The PDK used here is ASAP7 with modified .lib files: the timing, capacitance and power values were changed, while the .lef, .gds and wire RC files are unchanged. All results below are for the modified .lib, and differ from what the original PDK gives.

## src/rtl/mmio_stream_rx_core.sv

```systemverilog
// Stream-to-MMIO receive slot: fabric words enter a FIFO via valid/ready, the processor drains it by register access.
// Optional threshold interrupt enabled by defining MMIO_STREAM_RX_IRQ_EN.
module mmio_stream_rx_core #(
    parameter int DATA_W = 32,
    parameter int ADDR_W = 4
) (
    input  logic              clk,
    input  logic              reset_n,
    input  logic              cs,
    input  logic              read,
    input  logic              write,
    input  logic [4:0]        addr,
    input  logic [31:0]       wr_data,
    output logic [31:0]       rd_data,
    input  logic [DATA_W-1:0] s_data,
    input  logic              s_valid,
    output logic              s_ready,
    output logic              irq
);
    localparam int DEPTH = 1 << ADDR_W;
    localparam logic [ADDR_W:0] DEPTH_C = (ADDR_W+1)'(DEPTH);

    localparam logic [4:0] REG_DATA   = 5'd0;
    localparam logic [4:0] REG_STATUS = 5'd1;
    localparam logic [4:0] REG_POP    = 5'd2;
    localparam logic [4:0] REG_CTRL   = 5'd3;
    localparam logic [4:0] REG_THRESH = 5'd4;

    logic [DATA_W-1:0] mem [0:DEPTH-1];
    logic [ADDR_W-1:0] wr_ptr_reg, rd_ptr_reg;
    logic [ADDR_W:0]   count_reg;
    logic              overflow_reg;

    logic full, empty, bus_wr, push, pop, flush, clr_ovf;
    logic [31:0] status;
    logic [31:0] thresh_rd;

    assign full    = (count_reg == DEPTH_C);
    assign empty   = (count_reg == '0);
    assign s_ready = !full;
    assign bus_wr  = cs && write;
    assign push    = s_valid && !full;
    assign pop     = bus_wr && (addr == REG_POP) && !empty;
    assign flush   = bus_wr && (addr == REG_CTRL) && wr_data[0];
    assign clr_ovf = bus_wr && (addr == REG_CTRL) && wr_data[1];

    // Storage has no reset so it maps onto distributed RAM; flushed words are simply unreachable.
    always_ff @(posedge clk) begin
        if (push && !flush)
            mem[wr_ptr_reg] <= s_data;
    end

    always_ff @(posedge clk or negedge reset_n) begin
        if (!reset_n) begin
            wr_ptr_reg   <= '0;
            rd_ptr_reg   <= '0;
            count_reg    <= '0;
            overflow_reg <= 1'b0;
        end else begin
            if (flush) begin
                wr_ptr_reg <= '0;
                rd_ptr_reg <= '0;
                count_reg  <= '0;
            end else begin
                if (push)
                    wr_ptr_reg <= wr_ptr_reg + ADDR_W'(1);
                if (pop)
                    rd_ptr_reg <= rd_ptr_reg + ADDR_W'(1);
                if (push && !pop)
                    count_reg <= count_reg + (ADDR_W+1)'(1);
                else if (pop && !push)
                    count_reg <= count_reg - (ADDR_W+1)'(1);
            end
            // A new back-pressure event outranks a simultaneous clear.
            if (s_valid && full)
                overflow_reg <= 1'b1;
            else if (clr_ovf)
                overflow_reg <= 1'b0;
        end
    end

`ifdef MMIO_STREAM_RX_IRQ_EN
    logic [ADDR_W:0] thresh_reg;
    logic            irq_reg;

    always_ff @(posedge clk or negedge reset_n) begin
        if (!reset_n) begin
            thresh_reg <= (ADDR_W+1)'(1);
            irq_reg    <= 1'b0;
        end else begin
            if (bus_wr && (addr == REG_THRESH))
                thresh_reg <= (wr_data > 32'(DEPTH)) ? DEPTH_C : wr_data[ADDR_W:0];
            irq_reg <= (thresh_reg != '0) && (count_reg >= thresh_reg);
        end
    end

    assign irq       = irq_reg;
    assign thresh_rd = 32'(thresh_reg);
`else
    assign irq       = 1'b0;
    assign thresh_rd = '0;
`endif

    always_comb begin
        status             = '0;
        status[0]          = empty;
        status[1]          = full;
        status[2]          = overflow_reg;
        status[8+ADDR_W:8] = count_reg;
    end

    always_comb begin
        rd_data = '0;
        if (cs && read) begin
            case (addr)
                REG_DATA:   rd_data = empty ? 32'd0 : 32'(mem[rd_ptr_reg]);
                REG_STATUS: rd_data = status;
                REG_THRESH: rd_data = thresh_rd;
                default:    rd_data = '0;
            endcase
        end
    end

    logic unused_wr_bits;
    assign unused_wr_bits = ^wr_data;
endmodule

```

## config.mk

```make
export PLATFORM = asap7
export DESIGN_NAME = mmio_stream_rx_core
export DESIGN_NICKNAME = d
export VERILOG_FILES = /design/src/rtl/mmio_stream_rx_core.sv
export SDC_FILE = /design/constraint.sdc
export NUM_CORES = 1
export LEC_CHECK = 0
export BC_NLDM_LIB_FILES = /design/modified/asap7sc7p5t_AO_RVT_FF_nldm_211120.lib /design/modified/asap7sc7p5t_INVBUF_RVT_FF_nldm_220122.lib /design/modified/asap7sc7p5t_OA_RVT_FF_nldm_211120.lib /design/modified/asap7sc7p5t_SIMPLE_RVT_FF_nldm_211120.lib /design/modified/asap7sc7p5t_SEQ_RVT_FF_nldm_220123.lib
export BUFFER_PORTS_ARGS = -buffer_cell BUFx2_ASAP7_75t_R
export CAP_MARGIN = 30
export CORE_MARGIN = 1
export CORE_UTILIZATION = 55
export CORNER = BC
export CTS_CLUSTER_SIZE = 24
export DETAILED_ROUTE_END_ITERATION = 12
export GPL_TIMING_DRIVEN = 0
export PLACE_DENSITY = 0.7
export SKIP_LAST_GASP = 1
export SLEW_MARGIN = 20
export SYNTH_ARGS = -nofsm -noshare
export SYNTH_HDL_FRONTEND = slang
export SYNTH_SLANG_ARGS = --single-unit
```

## constraint.sdc

```tcl
# times in ps, capacitances in fF
create_clock -name clk -period 490 [get_ports clk]
set_input_delay 98 -clock clk [delete_from_list [all_inputs] [get_ports clk]]
set_output_delay 98 -clock clk [all_outputs]
set_load 0.5 [all_outputs]
```

## asap7_excerpts/config.mk

```make
# From asap7/config.mk (excerpt)
# A value set with ?= is a default, which the design's own settings replace.
export DONT_USE_CELLS          = *x1p*_ASAP7* *xp*_ASAP7*
export DONT_USE_CELLS          += SDF* ICG*
export PLACE_DENSITY ?= 0.60
export MIN_ROUTING_LAYER       ?= M2
export MIN_CLK_ROUTING_LAYER   ?= M4
export MAX_ROUTING_LAYER       ?= M7
```

## asap7_excerpts/tech.lef

```lef
# From asap7/lef/asap7_tech_1x_201209.lef (excerpt)
LAYER M1
  TYPE ROUTING ;
  DIRECTION VERTICAL ;
  PITCH 0.036 ;
  WIDTH 0.018 ;
END M1
LAYER M2
  TYPE ROUTING ;
  DIRECTION HORIZONTAL ;
  WIDTH 0.018 ;
  PITCH 0.045 0.036 ;
END M2
LAYER M3
  TYPE ROUTING ;
  DIRECTION VERTICAL ;
  PITCH 0.036 ;
  WIDTH 0.018 ;
END M3
LAYER M4
  TYPE ROUTING ;
  DIRECTION HORIZONTAL ;
  PITCH 0.048 ;
  WIDTH 0.024 ;
END M4
LAYER M5
  TYPE ROUTING ;
  DIRECTION VERTICAL ;
  PITCH 0.048 ;
  WIDTH 0.024 ;
END M5
LAYER M6
  TYPE ROUTING ;
  DIRECTION HORIZONTAL ;
  PITCH 0.064 ;
  WIDTH 0.032 ;
END M6
LAYER M7
  TYPE ROUTING ;
  DIRECTION VERTICAL ;
  PITCH 0.064 ;
  WIDTH 0.032 ;
  TYPE ROUTING ;
  DIRECTION VERTICAL ;
END M7
# From asap7/lef/asap7sc7p5t_28_R_1x_220121a.lef (excerpt)
SITE asap7sc7p5t
  CLASS CORE ;
  SIZE 0.054 BY 0.270 ;
END asap7sc7p5t
```

## asap7_excerpts/setRC.tcl

```tcl
# From asap7/setRC.tcl (excerpt)
# kohm/um and fF/um, for estimates until the routed wires are extracted.
set_layer_rc -layer M2 -resistance 4.62311E-02 -capacitance 1.84542E-01
set_layer_rc -layer M3 -resistance 3.63251E-02 -capacitance 1.53955E-01
set_layer_rc -layer M4 -resistance 2.03083E-02 -capacitance 1.89434E-01
set_layer_rc -layer M5 -resistance 1.93005E-02 -capacitance 1.71593E-01
set_layer_rc -layer M6 -resistance 1.18619E-02 -capacitance 1.76146E-01
set_layer_rc -layer M7 -resistance 1.25311E-02 -capacitance 1.47030E-01
set_wire_rc -signal -resistance 3.23151E-02 -capacitance 1.73323E-01
set_wire_rc -clock -resistance 5.13971E-02 -capacitance 1.44549E-01
```

## asap7_excerpts/modified/cells.lib

```liberty
/* modified .lib: these are not the original PDK's values */
/* An excerpt, not the whole library; the values are the modified ones that the flow read. Cells:
   for some kinds of gate, the type with the most instances after synthesis of run 1. It also covers
   part of the worst setup path after synthesis of run 1. Some of that path's arcs have their delay
   table, with only the index points near the path's slews and loads. Where several tables fit an
   arc's edges, the slowest sets its delay; tables that set no delay on this path are left out.
   Further tables are examples, with their first few index points only. Units and nominal
   conditions, the same in each file, are given once. Everything else is left out. */
/* /design/modified/asap7sc7p5t_AO_RVT_FF_nldm_211120.lib (modified) */
library (asap7sc7p5t_AO_RVT_FF_nldm_211120) {
  delay_model : table_lookup;
  capacitive_load_unit (1,ff);
  leakage_power_unit : "1pW";
  time_unit : "1ps";
  voltage_unit : "1V";
  nom_voltage : 0.77;
  lu_table_template (delay_template_7x7_x1) {
    variable_1 : input_net_transition;
    variable_2 : total_output_net_capacitance;
  }
  power_lut_template (power_template_7x7_x1) {
    variable_1 : input_transition_time;
    variable_2 : total_output_net_capacitance;
  }
  cell (AO21x1_ASAP7_75t_R) {
    area : 0.08748;
    leakage_power () {
      value : 117.282;
    }
    pin (Y) {
      direction : output;
      function : "(A1 * A2) + (B)";
      internal_power () {
        related_pin : "B";
        when : "(!A1 * !A2)";
        rise_power (power_template_7x7_x1) {
          index_1 ("5, 10, 20");
          index_2 ("0.72, 1.44");
          values ( \
            "0.179371, 0.187809", \
            "0.170758, 0.177702", \
            "0.165715, 0.172009" \
          );
        }
      }
    }
    pin (A1) {
      direction : input;
      capacitance : 0.613808;
    }
    pin (A2) {
      direction : input;
      capacitance : 0.627831;
    }
    pin (B) {
      direction : input;
      capacitance : 0.628118;
    }
  }
  cell (AO22x1_ASAP7_75t_R) {
    area : 0.13122;
    pin (Y) {
      direction : output;
      function : "(A1 * A2) + (B1 * B2)";
      timing () {
        related_pin : "B1";
        timing_sense : positive_unate;
        timing_type : combinational;
        when : "(!A1 * A2 * B2)";
        cell_fall (delay_template_7x7_x1) {
          index_1 ("10, 20");
          index_2 ("0.72, 1.44, 2.88");
          values ( \
            "19.8824, 22.3172, 26.441", \
            "23.1369, 25.5479, 29.6147" \
          );
        }
      }
    }
    pin (A1) {
      direction : input;
      capacitance : 0.41097;
    }
    pin (A2) {
      direction : input;
      capacitance : 0.446582;
    }
    pin (B1) {
      direction : input;
      capacitance : 0.435091;
    }
    pin (B2) {
      direction : input;
      capacitance : 0.461468;
    }
  }
}
/* /design/modified/asap7sc7p5t_INVBUF_RVT_FF_nldm_220122.lib (modified) */
library (asap7sc7p5t_INVBUF_RVT_FF_nldm_211120) {
  lu_table_template (delay_template_7x7_x1) {
    variable_1 : input_net_transition;
    variable_2 : total_output_net_capacitance;
  }
  cell (BUFx2_ASAP7_75t_R) {
    area : 0.0729;
    leakage_power () {
      value : 126.989;
    }
    pin (Y) {
      direction : output;
      function : "A";
      timing () {
        related_pin : "A";
        timing_sense : positive_unate;
        timing_type : combinational;
        cell_rise (delay_template_7x7_x1) {
          index_1 ("5, 10");
          index_2 ("1.44, 2.88");
          values ( \
            "17.5812, 20.7497", \
            "19.6938, 22.8542" \
          );
        }
      }
    }
    pin (A) {
      direction : input;
      capacitance : 0.652057;
    }
  }
  cell (INVx1_ASAP7_75t_R) {
    area : 0.04374;
    leakage_power () {
      value : 55.4475;
    }
    pin (Y) {
      direction : output;
      function : "!A";
      timing () {
        related_pin : "A";
        timing_sense : negative_unate;
        timing_type : combinational;
        cell_rise (delay_template_7x7_x1) {
          index_1 ("20, 40");
          index_2 ("1.44, 2.88");
          values ( \
            "8.66595, 12.0557", \
            "11.5396, 16.0805" \
          );
        }
      }
    }
    pin (A) {
      direction : input;
      capacitance : 0.786273;
    }
  }
}
/* /design/modified/asap7sc7p5t_OA_RVT_FF_nldm_211120.lib (modified) */
library (asap7sc7p5t_OA_RVT_FF_nldm_211120) {
  lu_table_template (delay_template_7x7_x1) {
    variable_1 : input_net_transition;
    variable_2 : total_output_net_capacitance;
  }
  cell (OA211x2_ASAP7_75t_R) {
    area : 0.11664;
    leakage_power () {
      value : 235.122;
    }
    pin (Y) {
      direction : output;
      function : "(A1 * B * C) + (A2 * B * C)";
    }
    pin (A1) {
      direction : input;
      capacitance : 0.730574;
    }
    pin (A2) {
      direction : input;
      capacitance : 0.770066;
    }
    pin (B) {
      direction : input;
      capacitance : 0.589973;
    }
    pin (C) {
      direction : input;
      capacitance : 0.603802;
    }
  }
  cell (OA21x2_ASAP7_75t_R) {
    area : 0.10206;
    pin (Y) {
      direction : output;
      function : "(A1 * B) + (A2 * B)";
      timing () {
        related_pin : "A2";
        timing_sense : positive_unate;
        timing_type : combinational;
        cell_fall (delay_template_7x7_x1) {
          index_1 ("20, 40");
          index_2 ("1.44, 2.88, 5.76");
          values ( \
            "30.0158, 33.4644, 39.2602", \
            "36.6294, 40.2217, 46.1578" \
          );
        }
      }
    }
    pin (A1) {
      direction : input;
      capacitance : 0.834782;
    }
    pin (A2) {
      direction : input;
      capacitance : 0.875462;
    }
    pin (B) {
      direction : input;
      capacitance : 0.859033;
    }
  }
}
/* /design/modified/asap7sc7p5t_SIMPLE_RVT_FF_nldm_211120.lib (modified) */
library (asap7sc7p5t_SIMPLE_RVT_FF_nldm_250407) {
  lu_table_template (delay_template_7x7) {
    variable_1 : input_net_transition;
    variable_2 : total_output_net_capacitance;
  }
  power_lut_template (power_template_7x7) {
    variable_1 : input_transition_time;
    variable_2 : total_output_net_capacitance;
  }
  cell (AND2x2_ASAP7_75t_R) {
    area : 0.08748;
    pin (Y) {
      direction : output;
      function : "(A * B)";
      timing () {
        related_pin : "B";
        timing_sense : positive_unate;
        timing_type : combinational;
        cell_rise (delay_template_7x7) {
          index_1 ("5, 10, 20");
          index_2 ("1.44, 2.88, 5.76");
          values ( \
            "17.1721, 20.1355, 25.2309", \
            "18.8887, 21.8393, 26.9505", \
            "22.0353, 24.9844, 30.1197" \
          );
        }
      }
    }
    pin (A) {
      direction : input;
      capacitance : 0.786083;
    }
    pin (B) {
      direction : input;
      capacitance : 0.802045;
    }
  }
  cell (AND3x1_ASAP7_75t_R) {
    area : 0.08748;
    cell_leakage_power : 141.861;
    leakage_power () {
      value : 141.861;
    }
    pin (Y) {
      direction : output;
      function : "(A * B * C)";
    }
    pin (A) {
      direction : input;
      capacitance : 0.908118;
    }
    pin (B) {
      direction : input;
      capacitance : 0.851301;
    }
    pin (C) {
      direction : input;
      capacitance : 0.89713;
    }
  }
  cell (FAx1_ASAP7_75t_R) {
    area : 0.20412;
    cell_leakage_power : 184.696;
    leakage_power () {
      value : 184.696;
    }
    pin (CON) {
      direction : output;
      function : "(!A * !B) + (!A * !CI) + (!B * !CI)";
      timing () {
        related_pin : "B";
        timing_sense : negative_unate;
        timing_type : combinational;
        when : "(!A * CI)";
        cell_rise (delay_template_7x7) {
          index_1 ("40, 80");
          index_2 ("1.44, 2.88");
          values ( \
            "34.623, 44.0195", \
            "44.7697, 56.8615" \
          );
        }
      }
    }
    pin (SN) {
      direction : output;
      function : "(A * B * !CI) + (A * !B * CI) + (!A * B * CI) + (!A * !B * !CI)";
    }
    pin (A) {
      direction : input;
      capacitance : 2.75843;
    }
    pin (B) {
      direction : input;
      capacitance : 3.02667;
    }
    pin (CI) {
      direction : input;
      capacitance : 2.22924;
    }
  }
  cell (NAND2x1_ASAP7_75t_R) {
    area : 0.08748;
    cell_leakage_power : 127.79;
    leakage_power () {
      value : 127.79;
    }
    pin (Y) {
      direction : output;
      function : "(!A) + (!B)";
      timing () {
        related_pin : "A";
        timing_sense : negative_unate;
        timing_type : combinational;
        cell_rise (delay_template_7x7) {
          index_1 ("5, 10, 20");
          index_2 ("0.72, 1.44, 2.88");
          values ( \
            "7.52229, 9.46448, 13.2398", \
            "9.11216, 11.066, 14.867", \
            "11.9255, 14.2502, 18.2011" \
          );
        }
      }
    }
    pin (A) {
      direction : input;
      capacitance : 1.13293;
    }
    pin (B) {
      direction : input;
      capacitance : 1.13458;
    }
  }
  cell (NOR2x1_ASAP7_75t_R) {
    area : 0.08748;
    cell_leakage_power : 120.646;
    leakage_power () {
      value : 120.646;
    }
    pin (Y) {
      direction : output;
      function : "(!A * !B)";
      timing () {
        related_pin : "A";
        timing_sense : negative_unate;
        timing_type : combinational;
        cell_fall (delay_template_7x7) {
          index_1 ("20, 40, 80");
          index_2 ("0.72, 1.44");
          values ( \
            "13.8914, 16.8381", \
            "17.8815, 21.7593", \
            "23.2999, 28.2817" \
          );
        }
      }
      internal_power () {
        related_pin : "B";
        rise_power (power_template_7x7) {
          index_1 ("5, 10, 20");
          index_2 ("0.72, 1.44");
          values ( \
            "0.740127, 0.757231", \
            "0.72111, 0.735294", \
            "0.717749, 0.724946" \
          );
        }
      }
    }
    pin (A) {
      direction : input;
      capacitance : 1.27464;
    }
    pin (B) {
      direction : input;
      capacitance : 1.2919;
    }
  }
  cell (OR2x2_ASAP7_75t_R) {
    area : 0.08748;
    pin (Y) {
      direction : output;
      function : "(A) + (B)";
      timing () {
        related_pin : "A";
        timing_sense : positive_unate;
        timing_type : combinational;
        cell_fall (delay_template_7x7) {
          index_1 ("5, 10");
          index_2 ("1.44, 2.88, 5.76, 11.52");
          values ( \
            "18.7808, 21.5573, 26.1852, 34.3392", \
            "20.1209, 22.8952, 27.5291, 35.6899" \
          );
        }
      }
    }
    pin (A) {
      direction : input;
      capacitance : 0.815249;
    }
    pin (B) {
      direction : input;
      capacitance : 0.8123;
    }
  }
  cell (OR3x1_ASAP7_75t_R) {
    area : 0.08748;
    cell_leakage_power : 93.9206;
    leakage_power () {
      value : 93.9206;
    }
    pin (Y) {
      direction : output;
      function : "(A) + (B) + (C)";
    }
    pin (A) {
      direction : input;
      capacitance : 0.928247;
    }
    pin (B) {
      direction : input;
      capacitance : 0.870726;
    }
    pin (C) {
      direction : input;
      capacitance : 0.917701;
    }
  }
  cell (TIEHIx1_ASAP7_75t_R) {
    area : 0.04374;
    cell_leakage_power : 1.51348;
    leakage_power () {
      value : 1.51348;
    }
    pin (H) {
      direction : output;
      function : "1";
    }
  }
  cell (XNOR2x2_ASAP7_75t_R) {
    area : 0.16038;
    cell_leakage_power : 378.194;
    leakage_power () {
      value : 378.194;
    }
    pin (Y) {
      direction : output;
      function : "(A * B) + (!A * !B)";
      timing () {
        related_pin : "B";
        timing_sense : non_unate;
        timing_type : combinational;
        cell_rise (delay_template_7x7) {
          index_1 ("5, 10, 20, 40");
          index_2 ("1.44, 2.88");
          values ( \
            "29.2038, 32.477", \
            "31.3171, 34.5803", \
            "35.1105, 38.3717", \
            "40.297, 43.5614" \
          );
        }
      }
    }
    pin (A) {
      direction : input;
      capacitance : 1.41773;
    }
    pin (B) {
      direction : input;
      capacitance : 1.32879;
    }
  }
}
/* /design/modified/asap7sc7p5t_SEQ_RVT_FF_nldm_220123.lib (modified) */
library (asap7sc7p5t_SEQ_RVT_FF_nldm_220123) {
  lu_table_template (delay_template_7x7) {
    variable_1 : input_net_transition;
    variable_2 : total_output_net_capacitance;
  }
  power_lut_template (passive_power_template_7x1) {
    variable_1 : input_transition_time;
  }
  cell (DFFHQNx1_ASAP7_75t_R) {
    area : 0.2916;
    leakage_power () {
      value : 247.145;
    }
    pin (QN) {
      direction : output;
      function : "IQN";
      timing () {
        related_pin : "CLK";
        timing_sense : non_unate;
        timing_type : rising_edge;
        cell_rise (delay_template_7x7) {
          index_1 ("5, 10");
          index_2 ("0.72, 1.44, 2.88");
          values ( \
            "46.2442, 50.8081, 58.2701", \
            "48.3991, 52.9084, 60.3789" \
          );
        }
      }
    }
    pin (CLK) {
      direction : input;
      capacitance : 0.783015;
      internal_power () {
        when : "(!D * !QN)";
        fall_power (passive_power_template_7x1) {
          index_1 ("5, 10, 20");
          values ( \
            "0.759136, 0.753008, 0.747554" \
          );
        }
      }
    }
    pin (D) {
      direction : input;
      capacitance : 0.932025;
    }
    ff (IQN,IQNN) {
      clocked_on : "CLK";
      next_state : "!D";
    }
  }
}
```

(results with the modified .lib)
The excerpt's cells in the synthesized netlist of run 1
Cells by type: DFFHQNx1 (count 512, area 149.299 um^2); AO21x1 (count 455, area 39.803 um^2); NOR2x1 (count 453, area 39.628 um^2); NAND2x1 (count 294, area 25.719 um^2); INVx1 (count 270, area 11.810 um^2); OA211x2 (count 250, area 29.160 um^2); BUFx2 (count 199, area 14.507 um^2); OR3x1 (count 119, area 10.410 um^2); OA21x2 (count 65, area 6.634 um^2); AND3x1 (count 61, area 5.336 um^2); AND2x2 (count 39, area 3.412 um^2); OR2x2 (count 10, area 0.875 um^2); XNOR2x2 (count 9, area 1.443 um^2); FAx1 (count 2, area 0.408 um^2); AO22x1 (count 1, area 0.131 um^2); TIEHIx1 (count 1, area 0.044 um^2); types not in the excerpt (22) (count 155, area 22.030 um^2); all cells (count 2895, area 360.651 um^2).

Slew, load and delay along the worst setup path after synthesis of run 1
No wires, ideal clock.

Kind: input-to-reg. Input arrival: 98.0 ps.

Arc by arc: OR2x2 (arc A to Y, edges fall to fall, input slew 0.0 ps, load capacitance 3.13 fF, arc delay 20.6 ps); OR5x1 (arc E to Y, edges fall to fall, input slew 13.7 ps, load capacitance 3.08 fF, arc delay 47.2 ps); OA21x2 (arc A2 to Y, edges fall to fall, input slew 26.7 ps, load capacitance 3.92 fF, arc delay 37.8 ps); INVx1 (arc A to Y, edges fall to rise, input slew 20.5 ps, load capacitance 2.23 fF, arc delay 10.6 ps); FAx1 (arc CI to CON, edges rise to fall, input slew 13.6 ps, load capacitance 5.15 fF, arc delay 37.9 ps); FAx1 (arc B to CON, edges fall to rise, input slew 67.5 ps, load capacitance 1.64 fF, arc delay 43.2 ps); NOR2x1 (arc A to Y, edges rise to fall, input slew 55.1 ps, load capacitance 0.43 fF, arc delay 18.2 ps); AO22x1 (arc B1 to Y, edges fall to fall, input slew 19.8 ps, load capacitance 1.20 fF, arc delay 24.7 ps); XNOR2x2 (arc B to Y, edges fall to rise, input slew 11.6 ps, load capacitance 0.80 fF, arc delay 30.5 ps); AND2x2 (arc B to Y, edges rise to rise, input slew 11.3 ps, load capacitance 0.94 fF, arc delay 18.3 ps).

Data arrival time: 387.0 ps. Data required time: 469.6 ps. Path slack: 82.7 ps.

(results with the modified .lib)
==> run metrics, run 1 <==
R2R cell count=11; Reg-to-Reg Start=count_reg[2]; worst reg2reg endpoint=count_reg[3]; Via density=8.21; Max stage delay on crit path=around 74 ps; Ys Warns=1; synth top area cells=DFFHQNx1 (41%), AO21x1 (11%), NOR2x1 (11%); minimum clock period=553 ps; CTS max path bufs=3; first drt pass iteration count=7; register area share after synthesis=42.9%; simple-gate share of the synthesized area=24.7%; Area after DPL=374 um^2; final count of negative-setup-slack endpoints=32; HP Class=in2reg; TritonCTS buffer count=30; Max Freq=approximately 1800 MHz; P&R area growth vs syn=8.76%; fin. max-slew vios=0; max reg flops=~510; ant diodes=0; Clock Latency Late Sink=117 ps; Worst Setup SP=rd_ptr_reg[1]; crit path max fanout=10; Period Utilization, post-route=113%; clk_skew=~14 ps; Yosys reg bits=~530; xor/xnor share of the synthesized area=0.400%; hold path startpoint=s_data[26]; largest family of logic cells by synthesized area=simple AND/OR/NAND/NOR gates; post-placement cell count=between 3000 and 4000; Crit. End Element=output port; # H-tree levels=1; Avg WL per Cell=3.11 um; grt total ovfl=0; Die W=27.6 um; Yosys top cell by area=DFFHQNx1; core area=648 um^2; Final Hold Fails=0; post-synthesis compound-gate area fraction=a little under a quarter; pin count of the biggest net entering global routing=23; # clock sinks=between 500 and 600; kind of cell adding the most delay to the critical path=buffers and inverters; fin cells=3288; Starting DRT DRC Count=742; Top Ports=109; DRT antenna net count=0; # port buffers=77; WP data required=392 ps; kind of critical path=reg2out; starting density of the core=55.6%; launching element type of the critical path=register; top-area cell type share of the netlist area=41.4%; final wirelength=roughly 10000 um; failing checks=setup timing; Setup WS post-layout=-62.9 ps; slew of the pin with the lowest slew margin=96.1 ps; die area=762 um^2; PD cells=27000 nW/um^2; routability cong.=0.654; status=complete, but fails checks; Mapped Avg Cell Area=~0.12 um^2; relative slew slack=a little over two thirds; Hold Crit Endpoint=mem[14][26]; Worst VDD drop=0.00735 V; Cells after Synth=2895; flop2flop setup slack=between 70 and 80 ps; Reg clk slew, reported paths=24 ps; slowest CP cell=DFFASRHQNx1; Leak=439 nW; vias in the first global route=~23000; Core Rows=94; Residual DRC=0; via count=between 20000 and 30000; GRT Util Overall=15.6%; CP Buf/Inv Count=4; adder-cell area share of the yosys netlist=0.113%; crit path DAT=455 ps; Cell Area, Synth=361 um^2; DIE HEIGHT=27.6 um; final total power=10.6 mW; Unique masters post-synth=38; TritonCTS clock tree=built; worst hold path depth=2; share of post-route cells with drive strength above 1=about a quarter; # nets final=3108; Max Cap Viol=0; RSZ-0062 raised after global routing=yes; global-route wire length before repair=approximately 14000 um; root buf cell=BUFx8; DPL Wire Length=7570 um; filler cell count=3554; crit-path cells=BUFx3 > BUFx6f > BUFx12f > OA211x2 > OR3x1 > AND4x1 > AO221x1 > BUFx2; Design Area, Final=392 um^2
==> logic make-up (layout without fill, tap and decap cells) <==
kind of cell | count (synthesis) | after routing
flip-flops | 526 | 526
XOR/XNOR | 9 | 9
adder cells (fa/ha/maj) | 2 | 2
other | 2 | 15
buffers and inverters | 525 | 669
AND/OR/NAND/NOR | 1006 | 1006
AO/OA/AOI/OAI | 825 | 825
==> placed cells by master (no fill, tap or decap), types with 2 or more instances in the layout <==
master | synthesis | routed
AO21x1 | 455 | 455
DFFASRHQNx1 | 14 | 14
AND3x1 | 61 | 61
OR4x1 | 4 | 4
OAI21x1 | 17 | 17
OR3x1 | 119 | 119
AO21x2 | 26 | 26
NOR2x1 | 453 | 453
TIEHIx1 | 1 | 14
FAx1 | 2 | 2
BUFx12f | 4 | 16
OR2x2 | 10 | 10
AND2x2 | 39 | 39
INVx1 | 270 | 271
INVx3 | 0 | 3
XNOR2x2 | 9 | 9
BUFx4f | 5 | 22
OA21x2 | 65 | 65
AO32x1 | 2 | 2
BUFx8 | 0 | 3
INVx2 | 0 | 8
AND4x1 | 15 | 15
DFFHQNx1 | 512 | 512
OR5x1 | 2 | 2
BUFx16f | 0 | 28
BUFx2 | 199 | 204
BUFx6f | 18 | 52
AND5x1 | 2 | 2
BUFx3 | 29 | 58
OA211x2 | 250 | 250
NAND3x1 | 2 | 2
AO221x1 | 7 | 7
NAND2x1 | 294 | 294
==> area by class of cell <==
class / instances / area (um^2) / area share (%)
multi-input cells: 1842 / 173 / 44.1
clock inverters: 15 / 1.55 / 0.394
flip-flops and latches: 526 / 155 / 39.4
plain buffers: 255 / 26.8 / 6.82
tie cells: 15 / 0.656 / 0.167
inverters: 270 / 11.8 / 3.01
well taps: 236 / 6.88 / 1.75
repair buffers: 91 / 7.03 / 1.79
clock buffers: 38 / 10.1 / 2.58
==> worst max-delay path by stage <==
stage	endpoint	slack, ps	cells after the start
after global placement	rd_data[0]	7	9
final	rd_data[0]	-63	8
after detailed placement	rd_data[0]	9	9
after global routing	rd_data[0]	-66	8
after CTS	rd_data[20]	-55	8
after floorplan	count_reg[3]	83	10
==> layer usage <==
layer,vias to the layer above,routed length [um],GRT usage [%]
M1,9763,-,-
M2,14800,3570,36.0
M3,2146,5110,33.3
M4,221,1240,2.94
M5,16,273,3.07
M6,8,20,0.0162
M7,-,11,0.132
==> synthesized netlist by cell type, drive strengths merged <==
library cell / number
NAND2: 294
AND3: 61
TIELO: 1
OR4: 4
OAI21: 17
OAI22: 1
OR2: 10
NOR2: 453
NAND3: 3
OA211: 250
OA21: 65
AO21: 481
OR5: 2
AO32: 2
AO221: 7
AO22: 1
AND5: 3
INV: 270
DFFHQN: 512
AND4: 16
TIEHI: 1
FA: 2
XNOR2: 9
OR3: 119
BUF: 255
AOI21: 1
NOR3: 1
DFFASRHQN: 14
AND2: 40
==> timing repair <==
| action | in CTS | in global routing |
|---|---|---|
| setup buffers | 3 | 1 |
| gates cloned | 4 | 1 |
| pin swaps | 2 | 3 |
| setup endpoints to repair | 32 | 32 |
| resized for setup | 186 | 16 |
| hold buffers | 5 | 0 |
| endpoints found under the hold margin | 15 | 0 |
==> per-stage QoR <==
step	setup TNS (ps)	hold WS, ps	utilization [%]	worst slack (ps)
detailed placement	0	53.3	57.6	9.24
finish	-1781	5.06	60.5	-62.9
floorplan	0	51.8	-	82.7
global route	-2010	2.40	60.5	-66.1
global placement	0	53.0	57.6	6.63
CTS	-1619	0.825	60.4	-54.7
==> where the power goes <==
part           internal [mW]  total, mW  switching (mW)  leakage (nW)
Clock                  0.761       1.54           0.784          16.0
Combinational           2.84       4.99            2.15           293
Sequential              3.33       4.07           0.748           130
(Power assumes the default switching activity.)
==> run 2, diff against run 1 <==
--- a/config.mk
+++ b/config.mk
@@ -5,6 +5,7 @@
 export SDC_FILE = /design/constraint.sdc
 export NUM_CORES = 1
 export LEC_CHECK = 0
+export ABC_AREA = 1
 export BC_NLDM_LIB_FILES = /design/modified/asap7sc7p5t_AO_RVT_FF_nldm_211120.lib /design/modified/asap7sc7p5t_INVBUF_RVT_FF_nldm_220122.lib /design/modified/asap7sc7p5t_OA_RVT_FF_nldm_211120.lib /design/modified/asap7sc7p5t_SIMPLE_RVT_FF_nldm_211120.lib /design/modified/asap7sc7p5t_SEQ_RVT_FF_nldm_220123.lib
 export BUFFER_PORTS_ARGS = -buffer_cell BUFx2_ASAP7_75t_R
 export CAP_MARGIN = 30
@@ -14,7 +15,7 @@
 export CTS_CLUSTER_SIZE = 24
 export DETAILED_ROUTE_END_ITERATION = 12
 export GPL_TIMING_DRIVEN = 0
-export PLACE_DENSITY = 0.7
+export PLACE_DENSITY = 0.8
 export SKIP_LAST_GASP = 1
 export SLEW_MARGIN = 20
 export SYNTH_ARGS = -nofsm -noshare
(results with the modified .lib)
==> run 2 against run 1 <==
The run still ends with setup timing unresolved; first-iteration DRC count grew 0.94%; wire length increased by 33%; non-clock buffer count is 74 higher; die area is 27% higher; sequential power is essentially flat; global-route usage increased by 0.96 points; critical path depth rose by 2; count of clock-buffer cells in the layout up 2; flip-flop and latch count is the same; worst setup slack better by 32 ps; clock skew down 0.37 ps; highest routed layer is now M6.
==> run metrics, run 2 <==
core area=838 um^2 (was 648 um^2); final wirelength=13600 um (was 10200 um); Yosys top cell by area=DFFHQNx1 (unchanged); Top Ports=109 (unchanged); Ys Warns=1 (unchanged); max reg flops=512 (unchanged); PD cells=22900 nW/um^2 (was 27000 nW/um^2); Cells after Synth=3762 (was 2895); clk_skew=13.8 ps (was 14.2 ps); Mapped Avg Cell Area=0.123 um^2 (was 0.125 um^2); via count=33400 (was 27000); top-area cell type share of the netlist area=32.1% (was 41.4%); Area after DPL=476 um^2 (was 374 um^2); relative slew slack=57.1% (was 70.0%); asr flop ratio synth=2.66% (unchanged); leading cell type in the layout, fill and taps excluded=INVx1 (was DFFHQNx1); M3 wire length=6390 um (was 5110 um); pin count of the biggest net entering global routing=23 (unchanged); Max Freq=1920 MHz (was 1810 MHz); status=complete, but fails checks (unchanged); HP Class=in2reg (unchanged); first drt pass iteration count=4 (was 7); RSZ-0062 raised after global routing=yes (unchanged); Reg clk slew, reported paths=26 ps (was 24 ps); simple-gate share of the synthesized area=28.9% (was 24.7%); Die W=31.1 um (was 27.6 um); DPL Wire Length=9910 um (was 7570 um); TritonCTS buffer count=30 (unchanged); WP data required=392 ps (about the same); post-place setup slack=13.7 ps (was 9.24 ps); crit path DAT=423 ps (was 455 ps); Yosys reg bits=526 (unchanged); Crit. End Element=output port (unchanged); most frequent cells in the layout=INVx1 (667), NAND2x1 (602), AOI21x1 (591), DFFHQNx1 (512), NAND3x1 (435) (was DFFHQNx1 (512), AO21x1 (455), NOR2x1 (453), NAND2x1 (294), INVx1 (271)); Unique masters post-synth=34 (was 38); Worst VDD drop=0.00829 V (was 0.00735 V); register area share after synthesis=33.3% (was 42.9%); Synth top cells by count=INVx1 (668), NAND2x1 (604), AOI21x1 (591) (was DFFHQNx1 (512), AO21x1 (455), NOR2x1 (453)); Final Hold Fails=0 (unchanged); Max Cap Viol=0 (unchanged); xor/xnor share of the synthesized area=0.0690% (was 0.400%); starting density of the core=55.4% (was 55.6%); Starting DRT DRC Count=749 (was 742); post-synthesis compound-gate area fraction=25.3% (was 22.7%); top layer in use=M6 (was M7); Period Utilization, post-route=106% (was 113%); slew of the pin with the lowest slew margin=137 ps (was 96.1 ps); adder-cell area share of the yosys netlist=0.0879% (was 0.113%); DIE HEIGHT=31.1 um (was 27.6 um); Residual DRC=0 (unchanged); vias in the first global route=28000 (was 23300); Design Area, Final=495 um^2 (was 392 um^2); final count of negative-setup-slack endpoints=32 (unchanged); fin. max-slew vios=0 (unchanged); GRT Util Overall=16.5% (was 15.6%); Setup WS post-layout=-30.6 ps (was -62.9 ps); synth top area cells=DFFHQNx1 (32%), NAND3x1 (15%), AOI21x1 (15%) (was DFFHQNx1 (41%), AO21x1 (11%), NOR2x1 (11%)); minimum clock period=521 ps (was 553 ps); DRT antenna net count=0 (unchanged); Via density=8.03 (was 8.21); most numerous cell in the Yosys netlist=INVx1 (was DFFHQNx1); TritonCTS clock tree=built (unchanged); share of post-route cells with drive strength above 1=15.2% (was 26.2%); # H-tree levels=1 (unchanged); grt total ovfl=0 (unchanged); Cell Area, Synth=465 um^2 (was 361 um^2); routability cong.=0.642 (was 0.654); M4 WL=2350 um (was 1240 um); worst hold path depth=3 (was 2); CTS max path bufs=3 (unchanged); # port buffers=45 (was 77); # nets final=3950 (was 3108); R2R cell count=11 (unchanged); failing checks=setup timing (unchanged); Util after Layout=59.1% (was 60.5%); crit path max fanout=8 (was 10); kind of critical path=reg2out (unchanged); M2 wire length=4300 um (was 3570 um); Avg WL per Cell=3.26 um (was 3.11 um); die area=965 um^2 (was 762 um^2); global-route wire length before repair=18700 um (was 14400 um); Leak=482 nW (was 439 nW); largest family of logic cells by synthesized area=simple AND/OR/NAND/NOR gates (unchanged); P&R area growth vs syn=6.53% (was 8.76%); Synth Flop Type=DFFHQNx1 (unchanged); launching element type of the critical path=register (unchanged); Clock Latency Late Sink=119 ps (was 117 ps); # clock sinks=526 (unchanged); root buf cell=BUFx8 (unchanged); ant diodes=0 (unchanged); Core Rows=107 (was 94)
[run 2: changes by cell type after synthesis, moves of 59 or more]
cell,previous run,this run
OR3x1,119,4
AND3x1,61,2
OAI21x1,17,146
BUFx3,29,97
AO21x1,455,166
NAND2x1,294,604
NAND3x1,2,435
INVx1,270,668
NOR2x1,453,64
OA211x2,250,1
AOI21x1,1,591
[run 2: repair_timing]
item,CTS,global route
gates resized for setup,169,2
cloned,4,0
endpoints found under the hold margin,15,0
hold buffers,6,0
setup buffers,10,1
pin swaps,35,3
endpoints found under the setup margin,32,32
[run 2: layout make-up]
cell class	count	area, um^2
Fill cell	4312	343
Multi-Input combinational cell	2209	253
Sequential cell	526	155
Buffer	354	31.9
Inverter	671	29.4
Clock buffer	40	10.4
Tap cell	268	7.81
Timing Repair Buffer	66	6.07
Clock inverter	15	1.36
Tie cell	15	0.656
[run 2: path summary, 6_finish.rpt]
path | start | endpoint | slack [ps]
worst min-delay path | s_data[24] | mem[2][24] | 8
worst max register to register | count_reg[0] | count_reg[3] | 88
max in group asynchronous | reset_n | wr_ptr_reg[2] | 401
min in group asynchronous | reset_n | count_reg[0] | 16
worst min register to register | mem[3][23] | mem[3][23] | 54
worst max-delay path | rd_ptr_reg[0] | rd_data[30] | -31
[run 2: cells by family after synthesis]
family,after synthesis
flip-flops,526
AND/OR/NAND/NOR,1169
buffers and inverters,1025
adder cells (fa/ha/maj),2
other,2
AO/OA/AOI/OAI,1036
XOR/XNOR,2
[run 2: metrics by stage]
stage	hold slack, ps	std cells	total power, mW	TNS (ps)
2_1_floorplan	51.5	3775	8.84	0
3_3_place_gp	52.5	4088	9.54	0
3_5_place_dp	53.1	4088	9.60	0
4_1_cts	5.81	4163	11.2	-579
5_1_grt	6.50	4164	11.5	-998
6_report	8.40	4164	11.3	-762
[run 2: report_power, final]
part,switching [mW],internal [mW]
logic,3.40,2.27
registers,0.773,3.28
clock network,0.807,0.779
[run 2: critical path, stage by stage (launching register included)]
cell and delay, ps:
DFFASRHQNx1 79, INVx1 14, BUFx6f 25, NAND2x2 20
BUFx6f 27, BUFx12f 24, OAI21x1 14, AO221x1 30
NAND3x1 13, AOI21x1 14, BUFx3 25
[run 2: routing by layer]
metal  vias to the layer above  track usage (%)
M4                         335             6.77
M3                        2974             32.9
M2                       18000             37.3
M6                           0                0
M1                       12100                -
M7                           -                0
M5                          12             3.79
==> run 3, diff against run 2 <==
--- a/config.mk
+++ b/config.mk
@@ -5,7 +5,6 @@
 export SDC_FILE = /design/constraint.sdc
 export NUM_CORES = 1
 export LEC_CHECK = 0
-export ABC_AREA = 1
 export BC_NLDM_LIB_FILES = /design/modified/asap7sc7p5t_AO_RVT_FF_nldm_211120.lib /design/modified/asap7sc7p5t_INVBUF_RVT_FF_nldm_220122.lib /design/modified/asap7sc7p5t_OA_RVT_FF_nldm_211120.lib /design/modified/asap7sc7p5t_SIMPLE_RVT_FF_nldm_211120.lib /design/modified/asap7sc7p5t_SEQ_RVT_FF_nldm_220123.lib
 export BUFFER_PORTS_ARGS = -buffer_cell BUFx2_ASAP7_75t_R
 export CAP_MARGIN = 30
(results with the modified .lib)
==> run 3 against run 2 <==
Largest cell class unchanged; critical endpoint is now rd_data[20]; register-to-register slack lost 21 ps; wire length down 27%; clock power fell by 7%; fmax fell by 5.0%; the flow still finishes with violations (setup timing); clock skew is 0.23 ps lower.
==> run metrics, run 3 (synthesized netlist as in run 1, its figures left out) <==
status=complete, but fails checks (unchanged); failing checks=setup timing (unchanged); grt total ovfl=0 (unchanged); pin count of the biggest net entering global routing=25 (was 23); M3 Usage GRT=31.6% (was 32.9%); final wirelength=9950 um (was 13600 um); core area=648 um^2 (was 838 um^2); vias in the first global route=23700 (was 28000); Leak=438 nW (was 482 nW); crit path DAT=450 ps (was 423 ps); Setup WS post-layout=-58.1 ps (was -30.6 ps); part of the power in registers=38.7% (was 35.8%); Core Rows=94 (was 107); Period Utilization, post-route=112% (was 106%); Design Area, Final=392 um^2 (was 495 um^2); DRT antenna net count=0 (unchanged); global-route wire length before repair=14100 um (was 18700 um); RSZ-0062 raised after global routing=yes (unchanged); CTS max path bufs=3 (unchanged); Area after DPL=374 um^2 (was 476 um^2); Crit. End Element=output port (unchanged); global route hottest layer=M2 (unchanged); DIE HEIGHT=27.6 um (was 31.1 um); Residual DRC=0 (unchanged); clock power share=14.0% (about the same); starting density of the core=55.6% (was 55.4%); Worst VDD drop=0.00736 V (was 0.00829 V); max reg flops=512 (unchanged); Util after Layout=60.4% (was 59.1%); Reg clk slew, reported paths=26 ps (about the same); final count of negative-setup-slack endpoints=32 (unchanged); kind of critical path=reg2out (unchanged); via count=27300 (was 33400); crit path max fanout=10 (was 8); launching element type of the critical path=register (unchanged); relative slew slack=66.6% (was 57.1%); most frequent cells in the layout=DFFHQNx1 (512), AO21x1 (455), NOR2x1 (453), NAND2x1 (293), INVx1 (270) (was INVx1 (667), NAND2x1 (602), AOI21x1 (591), DFFHQNx1 (512), NAND3x1 (435)); minimum clock period=548 ps (was 521 ps); slew of the pin with the lowest slew margin=107 ps (was 137 ps); Net Sw Frac=34.8% (was 44.0%); # port buffers=77 (was 45); Top Ports=109 (unchanged); Avg WL per Cell=3.03 um (was 3.26 um); share of post-route cells with drive strength above 1=26.2% (was 15.2%); Clock Latency Late Sink=116 ps (was 119 ps); first drt pass iteration count=5 (was 4); Via density=8.31 (was 8.03); root buf cell=BUFx8 (unchanged); TritonCTS buffer count=28 (was 30); Multi-input gate area=173 um^2 (was 253 um^2); PD cells=26900 nW/um^2 (was 22900 nW/um^2); fin cells=3284 (was 4164); final total power=10.6 mW (was 11.3 mW); Max Freq=1820 MHz (was 1920 MHz); fin. max-slew vios=0 (unchanged); Max Cap Viol=0 (unchanged); Die W=27.6 um (was 31.1 um); Final Hold Fails=0 (unchanged); GR Util M4=4.03% (was 6.77%); Starting DRT DRC Count=781 (was 749); die area=762 um^2 (was 965 um^2); WP data required=392 ps (about the same); # H-tree levels=1 (unchanged); clk_skew=13.6 ps (was 13.8 ps); WHS=3.46 ps (was 8.40 ps); area occupied by registers=155 um^2 (unchanged); filler cell count=3209 (was 4312); GRT Util Overall=15.1% (was 16.5%); combinational share of power=47.3% (was 50.2%); # nets final=3105 (was 3950); routability cong.=0.665 (was 0.642); DPL Wire Length=7320 um (was 9910 um); Pint=6.88 mW (was 6.33 mW); # clock sinks=526 (unchanged); post-placement cell count=3221 (was 4088); HP Class=in2async (was in2reg); Psw=3.68 mW (was 4.98 mW); P&R area growth vs syn=8.64% (was 6.53%); M2 GRT Util=34.4% (was 37.3%); TritonCTS clock tree=built (unchanged); ant diodes=0 (unchanged); leading cell type in the layout, fill and taps excluded=DFFHQNx1 (was INVx1)
==> run 3: cell types whose count changed in the layout (fill, tap and decap cells not counted), moves of 129 or more <==
cell,delta
NAND3x1,-433
NOR2x1,+390
INVx1,-397
AO21x1,+289
OAI21x1,-129
NAND2x1,-309
AOI21x1,-590
OA211x2,+249
==> run 3: area by class of cell <==
cell class	count	area share (%)
Clock buffer	32	2.33
Tie cell	15	0.167
Clock inverter	18	0.402
Inverter	270	3.01
Timing Repair Buffer	90	1.80
Multi-Input combinational cell	1842	44.1
Buffer	255	6.94
Sequential cell	526	39.5
Tap cell	236	1.76
==> run 3: worst max-delay path: stages (launching register included) <==
cell         delay, ps
DFFASRHQNx1         85
BUFx3               44
BUFx12f             27
BUFx6f              24
OA211x2             39
OR3x1               33
AND3x1              20
OA21x2              27
BUFx2               21
==> run 3: stage by stage <==
stage          setup WS (ps)  TNS, ps
4_1_cts                -50.9    -1516
6_report               -58.1    -1656
5_1_grt                -62.6    -1879
2_1_floorplan           82.7        0
3_5_place_dp            11.8        0
3_3_place_gp            10.4        0
==> run 3: repair_timing <==
action	4_1_cts	5_1_grt
setup buffers	2	0
hold endpoints to repair	15	2
cloned	5	1
pin swaps	1	0
hold buffers	4	1
resized for setup	192	9
endpoints found under the setup margin	32	32
==> run 3: routing by layer <==
layer / wire length (um) / share of wire (%)
M2: 3240 / 33
M3: 4850 / 49
M4: 1470 / 15
M5: 373 / 3.8
M6: 13 / 0.13
M7: 7 / 0.070
==> run 3: power groups by stage <==
stage / Sequential (mW) / Clock, mW / Combinational [mW]
final: 4.08 / 1.48 / 5.00
after global routing: 4.13 / 1.51 / 5.10
after CTS: 4.07 / 1.47 / 4.91
after detailed placement: 4.15 / 0 / 4.68
after global placement: 4.14 / 0 / 4.63
after floorplan: 4.09 / 0 / 4.18
==> run 3: final timing paths <==
check                      cells after the start  slack, ps       endpoint           from
max                                            8        -58    rd_data[20]  rd_ptr_reg[0]
min                                            3          3  wr_ptr_reg[0]        reset_n
max reg2reg                                   11         66   count_reg[3]   count_reg[2]
min reg2reg                                    1         55     mem[10][8]     mem[10][8]
max in group asynchronous                      4        416   count_reg[2]        reset_n
min in group clk                               2          5    mem[14][15]     s_data[15]
